`config.mk`:
```
export PLATFORM = asap7
export DESIGN_NAME = signed_shift_result_buf
export DESIGN_NICKNAME = d
export VERILOG_FILES = /design/src/rtl/signed_shift_result_buf.sv
export SDC_FILE = /design/constraint.sdc
export NUM_CORES = 1
export LEC_CHECK = 0
export ABC_AREA = 1
export BUFFER_PORTS_ARGS = -buffer_cell BUFx2_ASAP7_75t_R
export CAP_MARGIN = 20
export CELL_PAD_IN_SITES_DETAIL_PLACEMENT = 0
export CELL_PAD_IN_SITES_GLOBAL_PLACEMENT = 1
export CORE_MARGIN = 0.75
export CORE_UTILIZATION = 40
export CORNER = BC
export CTS_BUF_LIST = BUFx4_ASAP7_75t_R BUFx8_ASAP7_75t_R
export DETAILED_ROUTE_END_ITERATION = 12
export GPL_TIMING_DRIVEN = 0
export MAX_ROUTING_LAYER = M5
export PLACE_DENSITY = 0.82
export SLEW_MARGIN = 20
export SYNTH_ARGS = -nofsm -noshare
export SYNTH_HDL_FRONTEND = slang
export SYNTH_SLANG_ARGS = --single-unit
```
`constraint.sdc`:
```
# times in ps, capacitances in fF
create_clock -name clk -period 190 [get_ports clk]
set_input_delay 38 -clock clk [delete_from_list [all_inputs] [get_ports clk]]
set_output_delay 38 -clock clk [all_outputs]
set_load 5 [all_outputs]
```
`src/rtl/signed_shift_result_buf.sv`:
```
// signed_shift_result_buf: two-entry result buffer behind the signed shifter.
// Holds {result, overflow} entries with valid/ready on both sides, and keeps
// a sticky overflow flag and a saturating overflow event counter.
// Optional build macro SIGNED_SHIFT_SAT_EN: overflowing results are stored
// as the signed min/max value selected by in_sign.
module signed_shift_result_buf #(
  parameter int unsigned DATA_W = 32,
  parameter int unsigned CNT_W  = 8
) (
  input  logic              clk,
  input  logic              rst_n,
  input  logic              in_valid,
  output logic              in_ready,
  input  logic [DATA_W-1:0] in_data,
  input  logic              in_of,
  input  logic              in_sign,
  output logic              out_valid,
  input  logic              out_ready,
  output logic [DATA_W-1:0] out_data,
  output logic              out_of,
  input  logic              ovf_clr,
  output logic              ovf_sticky,
  output logic [CNT_W-1:0]  ovf_count
);

  localparam int unsigned OCC_W = 2;
  localparam logic [OCC_W-1:0] OCC_FULL = OCC_W'(2);
  localparam logic [CNT_W-1:0] CNT_MAX  = {CNT_W{1'b1}};

  // FIFO storage and control
  logic [DATA_W-1:0] mem_q [2];
  logic [DATA_W-1:0] mem_d [2];
  logic [1:0]        of_mem_q, of_mem_d;
  logic              wr_ptr_q, wr_ptr_d;
  logic              rd_ptr_q, rd_ptr_d;
  logic [OCC_W-1:0]  occ_q, occ_d;

  // Registered outputs
  logic              in_ready_q, in_ready_d;
  logic              out_valid_q, out_valid_d;
  logic [DATA_W-1:0] out_data_q, out_data_d;
  logic              out_of_q, out_of_d;
  logic              sticky_q, sticky_d;
  logic [CNT_W-1:0]  cnt_q, cnt_d;

  logic              push_c;
  logic              pop_c;
  logic [DATA_W-1:0] store_data_c;

  assign push_c = in_valid & in_ready_q;
  assign pop_c  = out_valid_q & out_ready;

  // Value written into the slot on push
`ifdef SIGNED_SHIFT_SAT_EN
  localparam logic [DATA_W-1:0] SAT_MIN = {1'b1, {(DATA_W-1){1'b0}}};
  localparam logic [DATA_W-1:0] SAT_MAX = {1'b0, {(DATA_W-1){1'b1}}};
  always_comb begin
    store_data_c = in_data;
    if (in_of) begin
      store_data_c = in_sign ? SAT_MIN : SAT_MAX;
    end
  end
`else
  logic unused_in_sign;
  assign unused_in_sign = in_sign;
  always_comb begin
    store_data_c = in_data;
  end
`endif

  // Next-state: pointers, occupancy, storage, status and output registers
  always_comb begin
    mem_d       = mem_q;
    of_mem_d    = of_mem_q;
    wr_ptr_d    = wr_ptr_q;
    rd_ptr_d    = rd_ptr_q;
    occ_d       = occ_q;
    sticky_d    = sticky_q;
    cnt_d       = cnt_q;

    if (push_c) begin
      mem_d[wr_ptr_q]    = store_data_c;
      of_mem_d[wr_ptr_q] = in_of;
      wr_ptr_d           = ~wr_ptr_q;
    end
    if (pop_c) begin
      rd_ptr_d = ~rd_ptr_q;
    end

    case ({push_c, pop_c})
      2'b10:   occ_d = occ_q + OCC_W'(1);
      2'b01:   occ_d = occ_q - OCC_W'(1);
      default: occ_d = occ_q;
    endcase

    // Set beats clear on the same cycle
    if (push_c && in_of) begin
      sticky_d = 1'b1;
    end else if (ovf_clr) begin
      sticky_d = 1'b0;
    end

    // Clear restarts the count, including the overflow pushed this cycle
    if (ovf_clr) begin
      cnt_d = (push_c && in_of) ? CNT_W'(1) : '0;
    end else if (push_c && in_of && (cnt_q != CNT_MAX)) begin
      cnt_d = cnt_q + CNT_W'(1);
    end

    in_ready_d  = (occ_d != OCC_FULL);
    out_valid_d = (occ_d != '0);
    out_data_d  = mem_d[rd_ptr_d];
    out_of_d    = of_mem_d[rd_ptr_d];
  end

  // State registers, cleared asynchronously
  always_ff @(posedge clk or negedge rst_n) begin
    if (!rst_n) begin
      mem_q[0]    <= '0;
      mem_q[1]    <= '0;
      of_mem_q    <= '0;
      wr_ptr_q    <= 1'b0;
      rd_ptr_q    <= 1'b0;
      occ_q       <= '0;
      in_ready_q  <= 1'b0;
      out_valid_q <= 1'b0;
      out_data_q  <= '0;
      out_of_q    <= 1'b0;
      sticky_q    <= 1'b0;
      cnt_q       <= '0;
    end else begin
      mem_q[0]    <= mem_d[0];
      mem_q[1]    <= mem_d[1];
      of_mem_q    <= of_mem_d;
      wr_ptr_q    <= wr_ptr_d;
      rd_ptr_q    <= rd_ptr_d;
      occ_q       <= occ_d;
      in_ready_q  <= in_ready_d;
      out_valid_q <= out_valid_d;
      out_data_q  <= out_data_d;
      out_of_q    <= out_of_d;
      sticky_q    <= sticky_d;
      cnt_q       <= cnt_d;
    end
  end

  assign in_ready   = in_ready_q;
  assign out_valid  = out_valid_q;
  assign out_data   = out_data_q;
  assign out_of     = out_of_q;
  assign ovf_sticky = sticky_q;
  assign ovf_count  = cnt_q;

endmodule
```
==> flow_results.xml, run 1 <==
<?xml version="1.0" encoding="UTF-8"?>
<metrics>
  <group name="worst_setup_path">
    <metric name="cp_num_cells" unit="">9</metric>
    <metric name="critPathArrivalTime" unit="ps">226</metric>
    <metric name="crit_chain" unit="">INVx3, NAND2x2, NOR2x2, BUFx6f, BUFx12f, NAND2x1, OAI21x1, NAND2x1, NAND2x1</metric>
    <metric name="critical_path.startpoint_type" unit="">flip-flop</metric>
    <metric name="cp-startpoint" unit="">in_ready</metric>
    <metric name="reg2reg_depth" unit="">9</metric>
    <metric name="crit_slowest_cell" unit="">DFFASRHQNx1</metric>
    <metric name="worstSetupPathType" unit="">flip-flop to flip-flop</metric>
    <metric name="worst_r2r_endpoint" unit="">out_data[26]</metric>
    <metric name="max_stage_delay" unit="ps">50</metric>
    <metric name="number_of_buffer_and_inverter_instances_along_the_worst_setup_path" unit="">3</metric>
    <metric name="crit_top_cell" unit="">NAND2x1</metric>
    <metric name="regToRegStartpoint" unit="">in_ready</metric>
    <metric name="cp-end-kind" unit="">flip-flop</metric>
    <metric name="worstPathRequired" unit="ps">231</metric>
    <metric name="r2r_slack" unit="ps">5</metric>
    <metric name="critical_path.endpoint" unit="">out_data[26]</metric>
    <metric name="timing.critical_path.max_delay_family" unit="">simple AND/OR/NAND/NOR gates</metric>
    <metric name="path_max_fanout" unit="">10</metric>
  </group>
  <group name="synth">
    <metric name="synth.ff_latch_count" unit="">114</metric>
    <metric name="synth_most_common_cell" unit="">NAND2x1</metric>
    <metric name="synth_commonest_cells" unit="">NAND2x1 (176), DFFASRHQNx1 (114), OAI21x1 (79)</metric>
    <metric name="fraction_of_the_yosys_area_taken_by_sequential_cells" unit="%">55.72</metric>
    <metric name="synthesis.area_per_instance" unit="sq um">0.1602</metric>
    <metric name="synth.lib_cells_used.distinct" unit="">22</metric>
    <metric name="post_synth_main_area_contributors" unit="">DFFASRHQNx1 (56%), NAND2x1 (20%), OAI21x1 (12%)</metric>
    <metric name="instance_count_of_the_mapped_netlist" unit="">484</metric>
    <metric name="yosys_synthesis_warning_count" unit="">1</metric>
    <metric name="synth_ff_type" unit="">DFFASRHQNx1</metric>
    <metric name="fraction_of_synthesis_flops_using_an_asynchronous_set_or_reset_pin" unit="%">100.0</metric>
    <metric name="synth_largest_area_cell" unit="">DFFASRHQNx1</metric>
    <metric name="synth_top_cell_area_share" unit="%">55.72</metric>
    <metric name="mappedNetlistArea" unit="sq um">77.55</metric>
  </group>
  <group name="clock_network">
    <metric name="clock_tree.root_cell" unit="">BUFx4</metric>
    <metric name="clkLatencyLatePin" unit="ps">57</metric>
    <metric name="cts.sink_count" unit="">114</metric>
    <metric name="cts_buffers" unit="">17</metric>
    <metric name="cts_htree_levels" unit="">4</metric>
    <metric name="tritoncts" unit="">done</metric>
    <metric name="post_cts_clock_slew_at_the_launch_and_capture_registers_of_the_worst_setup_and_hold_paths" unit="ps">12</metric>
    <metric name="clock_path_buffers" unit="">2</metric>
  </group>
  <group name="drt">
    <metric name="route.layer.m2.wl" unit="um">539</metric>
    <metric name="drt_iter0_drc" unit="">76</metric>
    <metric name="route.m4.wl" unit="um">82</metric>
    <metric name="avgRoutedWirePerCell" unit="um">1.629</metric>
    <metric name="route.top_layer_used" unit="">M5</metric>
    <metric name="m3_wl" unit="um">754</metric>
    <metric name="dr.pass1.iters" unit="">3</metric>
    <metric name="route.final.wire_length" unit="mm">1.422</metric>
    <metric name="drcViolationCount" unit="">0</metric>
    <metric name="viasPerCell" unit="">5.611</metric>
    <metric name="antenna_left" unit="">0</metric>
    <metric name="vias" unit="">4898</metric>
  </group>
  <group name="placement">
    <metric name="weighted_congestion_reported_at_the_end_of_routability_driven_placement" unit="">0.6055</metric>
    <metric name="port_buffers" unit="">81</metric>
    <metric name="hpwlAfterDp" unit="um">997.8</metric>
    <metric name="preCtsSetupSlack" unit="ps">-15.67</metric>
    <metric name="place_inst" unit="">782</metric>
  </group>
  <group name="timing">
    <metric name="unrepaired_setup_endpoints_after_global_routing" unit="">true</metric>
    <metric name="report.final.hold_viol_count" unit="">0</metric>
    <metric name="min_period_over_period" unit="%">97.48</metric>
    <metric name="final_period_minus_worst_setup_slack" unit="ps">185.2</metric>
    <metric name="clock_skew" unit="ps">3.665</metric>
    <metric name="max_freq" unit="GHz">5.399</metric>
    <metric name="slew_hr" unit="%">77.42</metric>
    <metric name="tns" unit="ps">0</metric>
    <metric name="setup_ws_final" unit="ps">4.791</metric>
    <metric name="finalSetupViolations" unit="">0</metric>
    <metric name="timing_worst_slew_pin_value" unit="ps">72.25</metric>
    <metric name="timing.final.max_slew_violations" unit="">0</metric>
  </group>
  <group name="cells_and_area">
    <metric name="num_antenna_cells" unit="">0</metric>
    <metric name="drive_above_1_share" unit="%">28.15</metric>
    <metric name="post_layout_instance_count_excluding_filler_cells" unit="">873</metric>
    <metric name="syn_to_final_growth" unit="%">31.83</metric>
    <metric name="layout.nets" unit="">797</metric>
  </group>
  <group name="pwr">
    <metric name="vdd_ir_drop_max" unit="V">0.01141</metric>
    <metric name="cellLeakagePower" unit="uW">0.04954</metric>
    <metric name="power.total" unit="uW">4702</metric>
    <metric name="powerDensity" unit="nW/um^2">45990</metric>
  </group>
  <group name="global_routing">
    <metric name="gr-usage-all-layers" unit="%">9.890</metric>
    <metric name="grt_first_pass_wirelength" unit="mm">2.329</metric>
    <metric name="grt_pass1_vias" unit="">4982</metric>
    <metric name="pin_count_of_the_biggest_net_entering_global_routing" unit="">48</metric>
    <metric name="globalRoute.totalOverflow" unit="">0</metric>
  </group>
  <group name="outcome">
    <metric name="run_status" unit="">finished clean</metric>
  </group>
  <group name="die">
    <metric name="core_area" unit="sq um">191.1</metric>
    <metric name="floorplan.rows" unit="">51</metric>
    <metric name="die-width" unit="um">15.42</metric>
    <metric name="starting_density_of_the_core" unit="%">40.58</metric>
    <metric name="die_h" unit="um">15.42</metric>
    <metric name="die_area" unit="sq um">237.9</metric>
    <metric name="ios" unit="">83</metric>
  </group>
  <group name="worst_hold_path">
    <metric name="min-delay-path-class" unit="">input pin to async pin</metric>
  </group>
  <group name="flow_run">
    <metric name="max_cap_check_violation_count" unit="">0</metric>
  </group>
</metrics>
through the flow:
| stage | hold WS (ps) | instance area [sq um] | utilization (%) |
|---|---|---|---|
| 2_1_floorplan | 21.10 | 82.49 | - |
| 3_3_place_gp | 36.47 | 91.37 | 47.81 |
| 4_1_cts | 3.086 | 99.44 | 52.03 |
| 5_1_grt | 1.788 | 102.2 | 53.50 |
| 6_report | 4.937 | 102.2 | 53.50 |
| 3_5_place_dp | 36.80 | 92.03 | 48.16 |
routing by layer:
metal / track usage [%] / vias up
M6: - / 0
M4: 2.520 / 55
M3: 16.15 / 210
M2: 15.68 / 2717
M1: - / 1916
M7: - / -
M5: 2.711 / 0
sequential cells by signal, indices dropped and copies added, names as in the netlist:
name	cells
out_of	1
out_data	32
mem_q	64
out_valid	1
occ_q	2
rd_ptr_q	1
ovf_count	8
of_mem_q	2
ovf_sticky	1
wr_ptr_q	1
in_ready	1
worst min-delay path, delay by kind of cell:
family / cells / cell delay [ps]
buf+inv: 3 / 43
cell type report:
| class | count | area [sq um] |
|---|---|---|
| sequential | 114 | 43.22 |
| multi-input combinational | 292 | 29.61 |
| clock buffer | 21 | 3.455 |
| inverter | 57 | 2.581 |
| fill | 1066 | 88.87 |
| tie | 114 | 4.986 |
| timing repair buffer | 142 | 11.30 |
| tap | 102 | 2.974 |
| buffer | 20 | 3.368 |
| clock inverter | 11 | 0.7436 |
worst min path at each step:
stage          startpoint           to  slack, ps  cells past startpoint
2_1_floorplan       rst_n     in_ready         21                      0
3_3_place_gp    mem_q[34]    mem_q[34]         36                      1
3_5_place_dp    mem_q[34]    mem_q[34]         37                      1
4_1_cts             in_of  of_mem_q[1]          3                      3
5_1_grt             in_of  of_mem_q[0]          2                      3
6_report            rst_n    mem_q[35]          5                      3
kinds of logic (layout without fill, tap and decap cells):
kind of cell           Yosys count  count (layout)  share of synthesized area, %
XOR/XNOR                         5               5                         1.034
buffers and inverters           77             251                         6.561
flip-flops                     114             114                         55.72
other                            1             114                       0.05640
AND/OR/NAND/NOR                198             198                         23.29
AO/OA/AOI/OAI                   89              89                         13.33
repair_timing:
item                                    CTS  global route
setup buffers                             5            15
gates cloned                              0             2
hold endpoints to repair                 92             0
endpoints found under the setup margin   36            35
hold buffers                             37             0
pin swaps                                 2             2
gates resized for setup                   3            23
placed cells by master (no fill, tap or decap), types with 3 or more instances in the layout:
cell type    instances
BUFx3               23
TIEHIx1            114
NAND3x1              5
XOR2x2               3
BUFx4                3
NAND2x2              9
NAND2x1            169
BUFx12f              7
INVx2                8
DFFASRHQNx1        114
BUFx8               18
BUFx6f               9
INVx1               53
BUFx2              120
OA21x2               3
OAI21x1             79
NOR2x1              11
INVx3                5
AOI21x1              4
report_power, final:
| part | internal, uW | switching [uW] | total (uW) |
|---|---|---|---|
| Combinational | 808 | 1350 | 2160 |
| Sequential | 1490 | 198 | 1690 |
| Clock | 488 | 365 | 854 |
No activity file was read; power rests on OpenSTA's default activity.
==> run 2, diff against run 1 <==
--- a/config.mk
+++ b/config.mk
@@ -5,7 +5,6 @@
 export SDC_FILE = /design/constraint.sdc
 export NUM_CORES = 1
 export LEC_CHECK = 0
-export ABC_AREA = 1
 export BUFFER_PORTS_ARGS = -buffer_cell BUFx2_ASAP7_75t_R
 export CAP_MARGIN = 20
 export CELL_PAD_IN_SITES_DETAIL_PLACEMENT = 0
@@ -17,7 +16,8 @@
 export DETAILED_ROUTE_END_ITERATION = 12
 export GPL_TIMING_DRIVEN = 0
 export MAX_ROUTING_LAYER = M5
-export PLACE_DENSITY = 0.82
+export PLACE_DENSITY = 0.73
+export REMOVE_ABC_BUFFERS = 1
 export SLEW_MARGIN = 20
 export SYNTH_ARGS = -nofsm -noshare
 export SYNTH_HDL_FRONTEND = slang
==> run 2 against run 1 <==
Area after synthesis shrank 1.6%. Hold slack got worse by 1.7 ps. Core utilization hardly changed. Fmax is 0.56% lower. Routed wire length rose by 11%. Total power grew 6.0%. Clock skew about the same. Die area is 1.5% lower. Register-to-register slack about the same. Synthesized cell count rose by 1.0%. Setup slack got worse by 1.0 ps. Count of clock-buffer cells in the layout up 3. Critical endpoint is now ovf_count[7]. Largest power group unchanged.
==> flow_results.xml, run 2 <==
<?xml version="1.0" encoding="UTF-8"?>
<metrics>
  <group name="outcome">
    <metric name="run_status" unit="">finished clean</metric>
  </group>
  <group name="worst_setup_path">
    <metric name="crit_chain" unit="">BUFx3, OR4x1, OR3x1, OR3x1, AOI21x1</metric>
    <metric name="cp-end-kind" unit="">flip-flop</metric>
    <metric name="worstSetupPathType" unit="">flip-flop to flip-flop</metric>
    <metric name="worstPathRequired" unit="ps">232</metric>
    <metric name="critical_path.startpoint_type" unit="">flip-flop</metric>
    <metric name="timing.critical_path.max_delay_family" unit="">simple AND/OR/NAND/NOR gates</metric>
    <metric name="path_max_fanout" unit="">5</metric>
    <metric name="max_stage_delay" unit="ps">52</metric>
    <metric name="number_of_buffer_and_inverter_instances_along_the_worst_setup_path" unit="">1</metric>
    <metric name="critPathArrivalTime" unit="ps">228</metric>
    <metric name="crit_slowest_cell" unit="">DFFASRHQNx1</metric>
    <metric name="crit_top_cell" unit="">OR3x1</metric>
  </group>
  <group name="clock_network">
    <metric name="clkLatencyLatePin" unit="ps">58</metric>
    <metric name="tritoncts" unit="">done</metric>
    <metric name="cts_htree_levels" unit="">4</metric>
    <metric name="post_cts_clock_slew_at_the_launch_and_capture_registers_of_the_worst_setup_and_hold_paths" unit="ps">11</metric>
    <metric name="clock_tree.root_cell" unit="">BUFx4</metric>
    <metric name="cts.sink_count" unit="">114</metric>
    <metric name="cts_buffers" unit="">17</metric>
    <metric name="clock_path_buffers" unit="">2</metric>
  </group>
  <group name="synth">
    <metric name="synthesis.area_per_instance" unit="sq um">0.1560</metric>
    <metric name="yosys_synthesis_warning_count" unit="">1</metric>
    <metric name="fraction_of_the_yosys_area_taken_by_sequential_cells" unit="%">56.64</metric>
    <metric name="instance_count_of_the_mapped_netlist" unit="">489</metric>
    <metric name="synth_most_common_cell" unit="">INVx1</metric>
    <metric name="synth.lib_cells_used.distinct" unit="">31</metric>
    <metric name="synth_top_cell_area_share" unit="%">56.64</metric>
    <metric name="synth.ff_latch_count" unit="">114</metric>
    <metric name="fraction_of_synthesis_flops_using_an_asynchronous_set_or_reset_pin" unit="%">100.0</metric>
    <metric name="synth_ff_type" unit="">DFFASRHQNx1</metric>
    <metric name="post_synth_main_area_contributors" unit="">DFFASRHQNx1 (57%), OA21x2 (9.4%), AO222x2 (7.6%)</metric>
    <metric name="mappedNetlistArea" unit="sq um">76.30</metric>
    <metric name="synth_largest_area_cell" unit="">DFFASRHQNx1</metric>
    <metric name="synth_commonest_cells" unit="">INVx1 (115), DFFASRHQNx1 (114), OA21x2 (70)</metric>
  </group>
  <group name="timing">
    <metric name="slew_hr" unit="%">59.66</metric>
    <metric name="report.final.hold_viol_count" unit="">0</metric>
    <metric name="finalSetupViolations" unit="">0</metric>
    <metric name="min_period_over_period" unit="%">98.03</metric>
    <metric name="timing.final.max_slew_violations" unit="">0</metric>
    <metric name="final_period_minus_worst_setup_slack" unit="ps">186.3</metric>
    <metric name="clock_skew" unit="ps">3.647</metric>
    <metric name="max_freq" unit="GHz">5.369</metric>
    <metric name="timing_worst_slew_pin_value" unit="ps">129.1</metric>
  </group>
  <group name="cells_and_area">
    <metric name="layout.nets" unit="">787</metric>
    <metric name="regMostFlops" unit="">mem_q</metric>
    <metric name="utilization" unit="%">53.45</metric>
    <metric name="syn_to_final_growth" unit="%">30.23</metric>
    <metric name="fillCellCount" unit="">936</metric>
    <metric name="drive_above_1_share" unit="%">40.37</metric>
    <metric name="num_antenna_cells" unit="">0</metric>
    <metric name="max_reg_flops" unit="">64</metric>
    <metric name="final_cell_mix" unit="">INVx1 (114), BUFx2 (114), DFFASRHQNx1 (114), TIEHIx1 (114), OA21x2 (74)</metric>
    <metric name="final_area" unit="sq um">99.36</metric>
  </group>
  <group name="pwr">
    <metric name="cellLeakagePower" unit="uW">0.04704</metric>
    <metric name="vdd_ir_drop_max" unit="V">0.01030</metric>
    <metric name="powerDensity" unit="nW/um^2">50150</metric>
  </group>
  <group name="placement">
    <metric name="hpwlAfterDp" unit="um">941.8</metric>
    <metric name="port_buffers" unit="">81</metric>
    <metric name="placement.cell_area" unit="sq um">89.96</metric>
    <metric name="weighted_congestion_reported_at_the_end_of_routability_driven_placement" unit="">0.5484</metric>
  </group>
  <group name="die">
    <metric name="die_h" unit="um">15.31</metric>
    <metric name="floorplan.rows" unit="">50</metric>
    <metric name="ios" unit="">83</metric>
    <metric name="core_area" unit="sq um">185.9</metric>
    <metric name="starting_density_of_the_core" unit="%">41.04</metric>
    <metric name="die_area" unit="sq um">234.4</metric>
    <metric name="die-width" unit="um">15.31</metric>
  </group>
  <group name="global_routing">
    <metric name="grt_pass1_vias" unit="">5176</metric>
    <metric name="globalRoute.totalOverflow" unit="">0</metric>
    <metric name="pin_count_of_the_biggest_net_entering_global_routing" unit="">43</metric>
    <metric name="grt_first_pass_wirelength" unit="mm">2.556</metric>
    <metric name="gr-usage-all-layers" unit="%">11.39</metric>
  </group>
  <group name="drt">
    <metric name="viasPerCell" unit="">6.307</metric>
    <metric name="drcViolationCount" unit="">0</metric>
    <metric name="antenna_left" unit="">0</metric>
    <metric name="dr.pass1.iters" unit="">2</metric>
    <metric name="avgRoutedWirePerCell" unit="um">1.844</metric>
    <metric name="drt_iter0_drc" unit="">130</metric>
    <metric name="route.final.wire_length" unit="mm">1.582</metric>
    <metric name="vias" unit="">5411</metric>
  </group>
  <group name="worst_hold_path">
    <metric name="min-delay-path-class" unit="">input pin to flip-flop</metric>
  </group>
  <group name="flow_run">
    <metric name="max_cap_check_violation_count" unit="">0</metric>
  </group>
</metrics>
==> run 2: cell type report <==
cell class                      instances  area (sq um)  share of cell area, %
Clock buffer                           24         3.907                  3.933
Timing Repair Buffer                  148         12.60                  12.68
Multi-Input combinational cell        235         26.13                  26.29
Sequential cell                       114         43.22                  43.49
Clock inverter                          5        0.3499                 0.3522
Tie cell                              114         4.986                  5.018
Tap cell                              100         2.916                  2.935
Inverter                              118         5.263                  5.297
==> run 2: kinds of logic after synthesis <==
family | after synthesis | synth area share [%]
xor gates and xnor gates | 5 | 1.051
AOI/OAI and AO/OA | 124 | 20.29
DFF | 114 | 56.64
other | 1 | 0.05733
and+or+nand+nor | 101 | 12.13
buffers and inverters | 144 | 9.822
==> run 2: final timing paths <==
kind	startpoint	endpoint	slack [ps]	depth (start not counted)
min reg2reg	ovf_count[7]	ovf_count[7]	43	1
max reg2reg	ovf_count[1]	ovf_count[7]	4	5
min in group asynchronous	rst_n	out_data[22]	5	3
min	ovf_clr	ovf_count[7]	3	3
max	ovf_count[1]	ovf_count[7]	4	5
max in group asynchronous	rst_n	mem_q[62]	82	5
==> run 2: worst min-delay path: cells and delay by family <==
kind                   cells  cell delay (ps)
buffers and inverters      2               27
AO/OA/AOI/OAI              1                7
==> run 2: what timing repair did <==
| action | 4_1_cts | 5_1_grt |
|---|---|---|
| hold buffers | 35 | 1 |
| cloned | 5 | 0 |
| setup buffers | 11 | 13 |
| endpoints found under the setup margin | 87 | 48 |
| pin swaps | 2 | 2 |
| hold endpoints to repair | 117 | 2 |
| resized for setup | 2 | 4 |
==> run 2: where the power goes <==
group	internal (uW)	total, uW	leakage (uW)	switching [uW]
Clock	537	881	0.00358	344
Sequential	1560	1810	0.0137	256
Combinational	1160	2290	0.0297	1130
==> run 2: metrics by stage <==
step                setup slack [ps]  std cells  total power (uW)  hold slack (ps)  setup TNS (ps)
finish                         3.750        858              4983            3.258               0
global route                -0.05627        858              5145            1.617        -0.05627
floorplan                     -151.8        576              3532            21.10          -11526
detailed placement            -54.08        765              3962            42.58           -2551
global placement              -219.7        757              3930            41.85          -16789
CTS                            1.091        845              4975            1.888               0
==> run 2: metal layers <==
layer	vias up	wire length [um]	global-route usage, %
M5	0	39	2.415
M3	289	760	16.85
M7	-	0	-
M2	3047	643	20.87
M1	2029	-	-
M4	46	138	2.971
M6	0	0	-
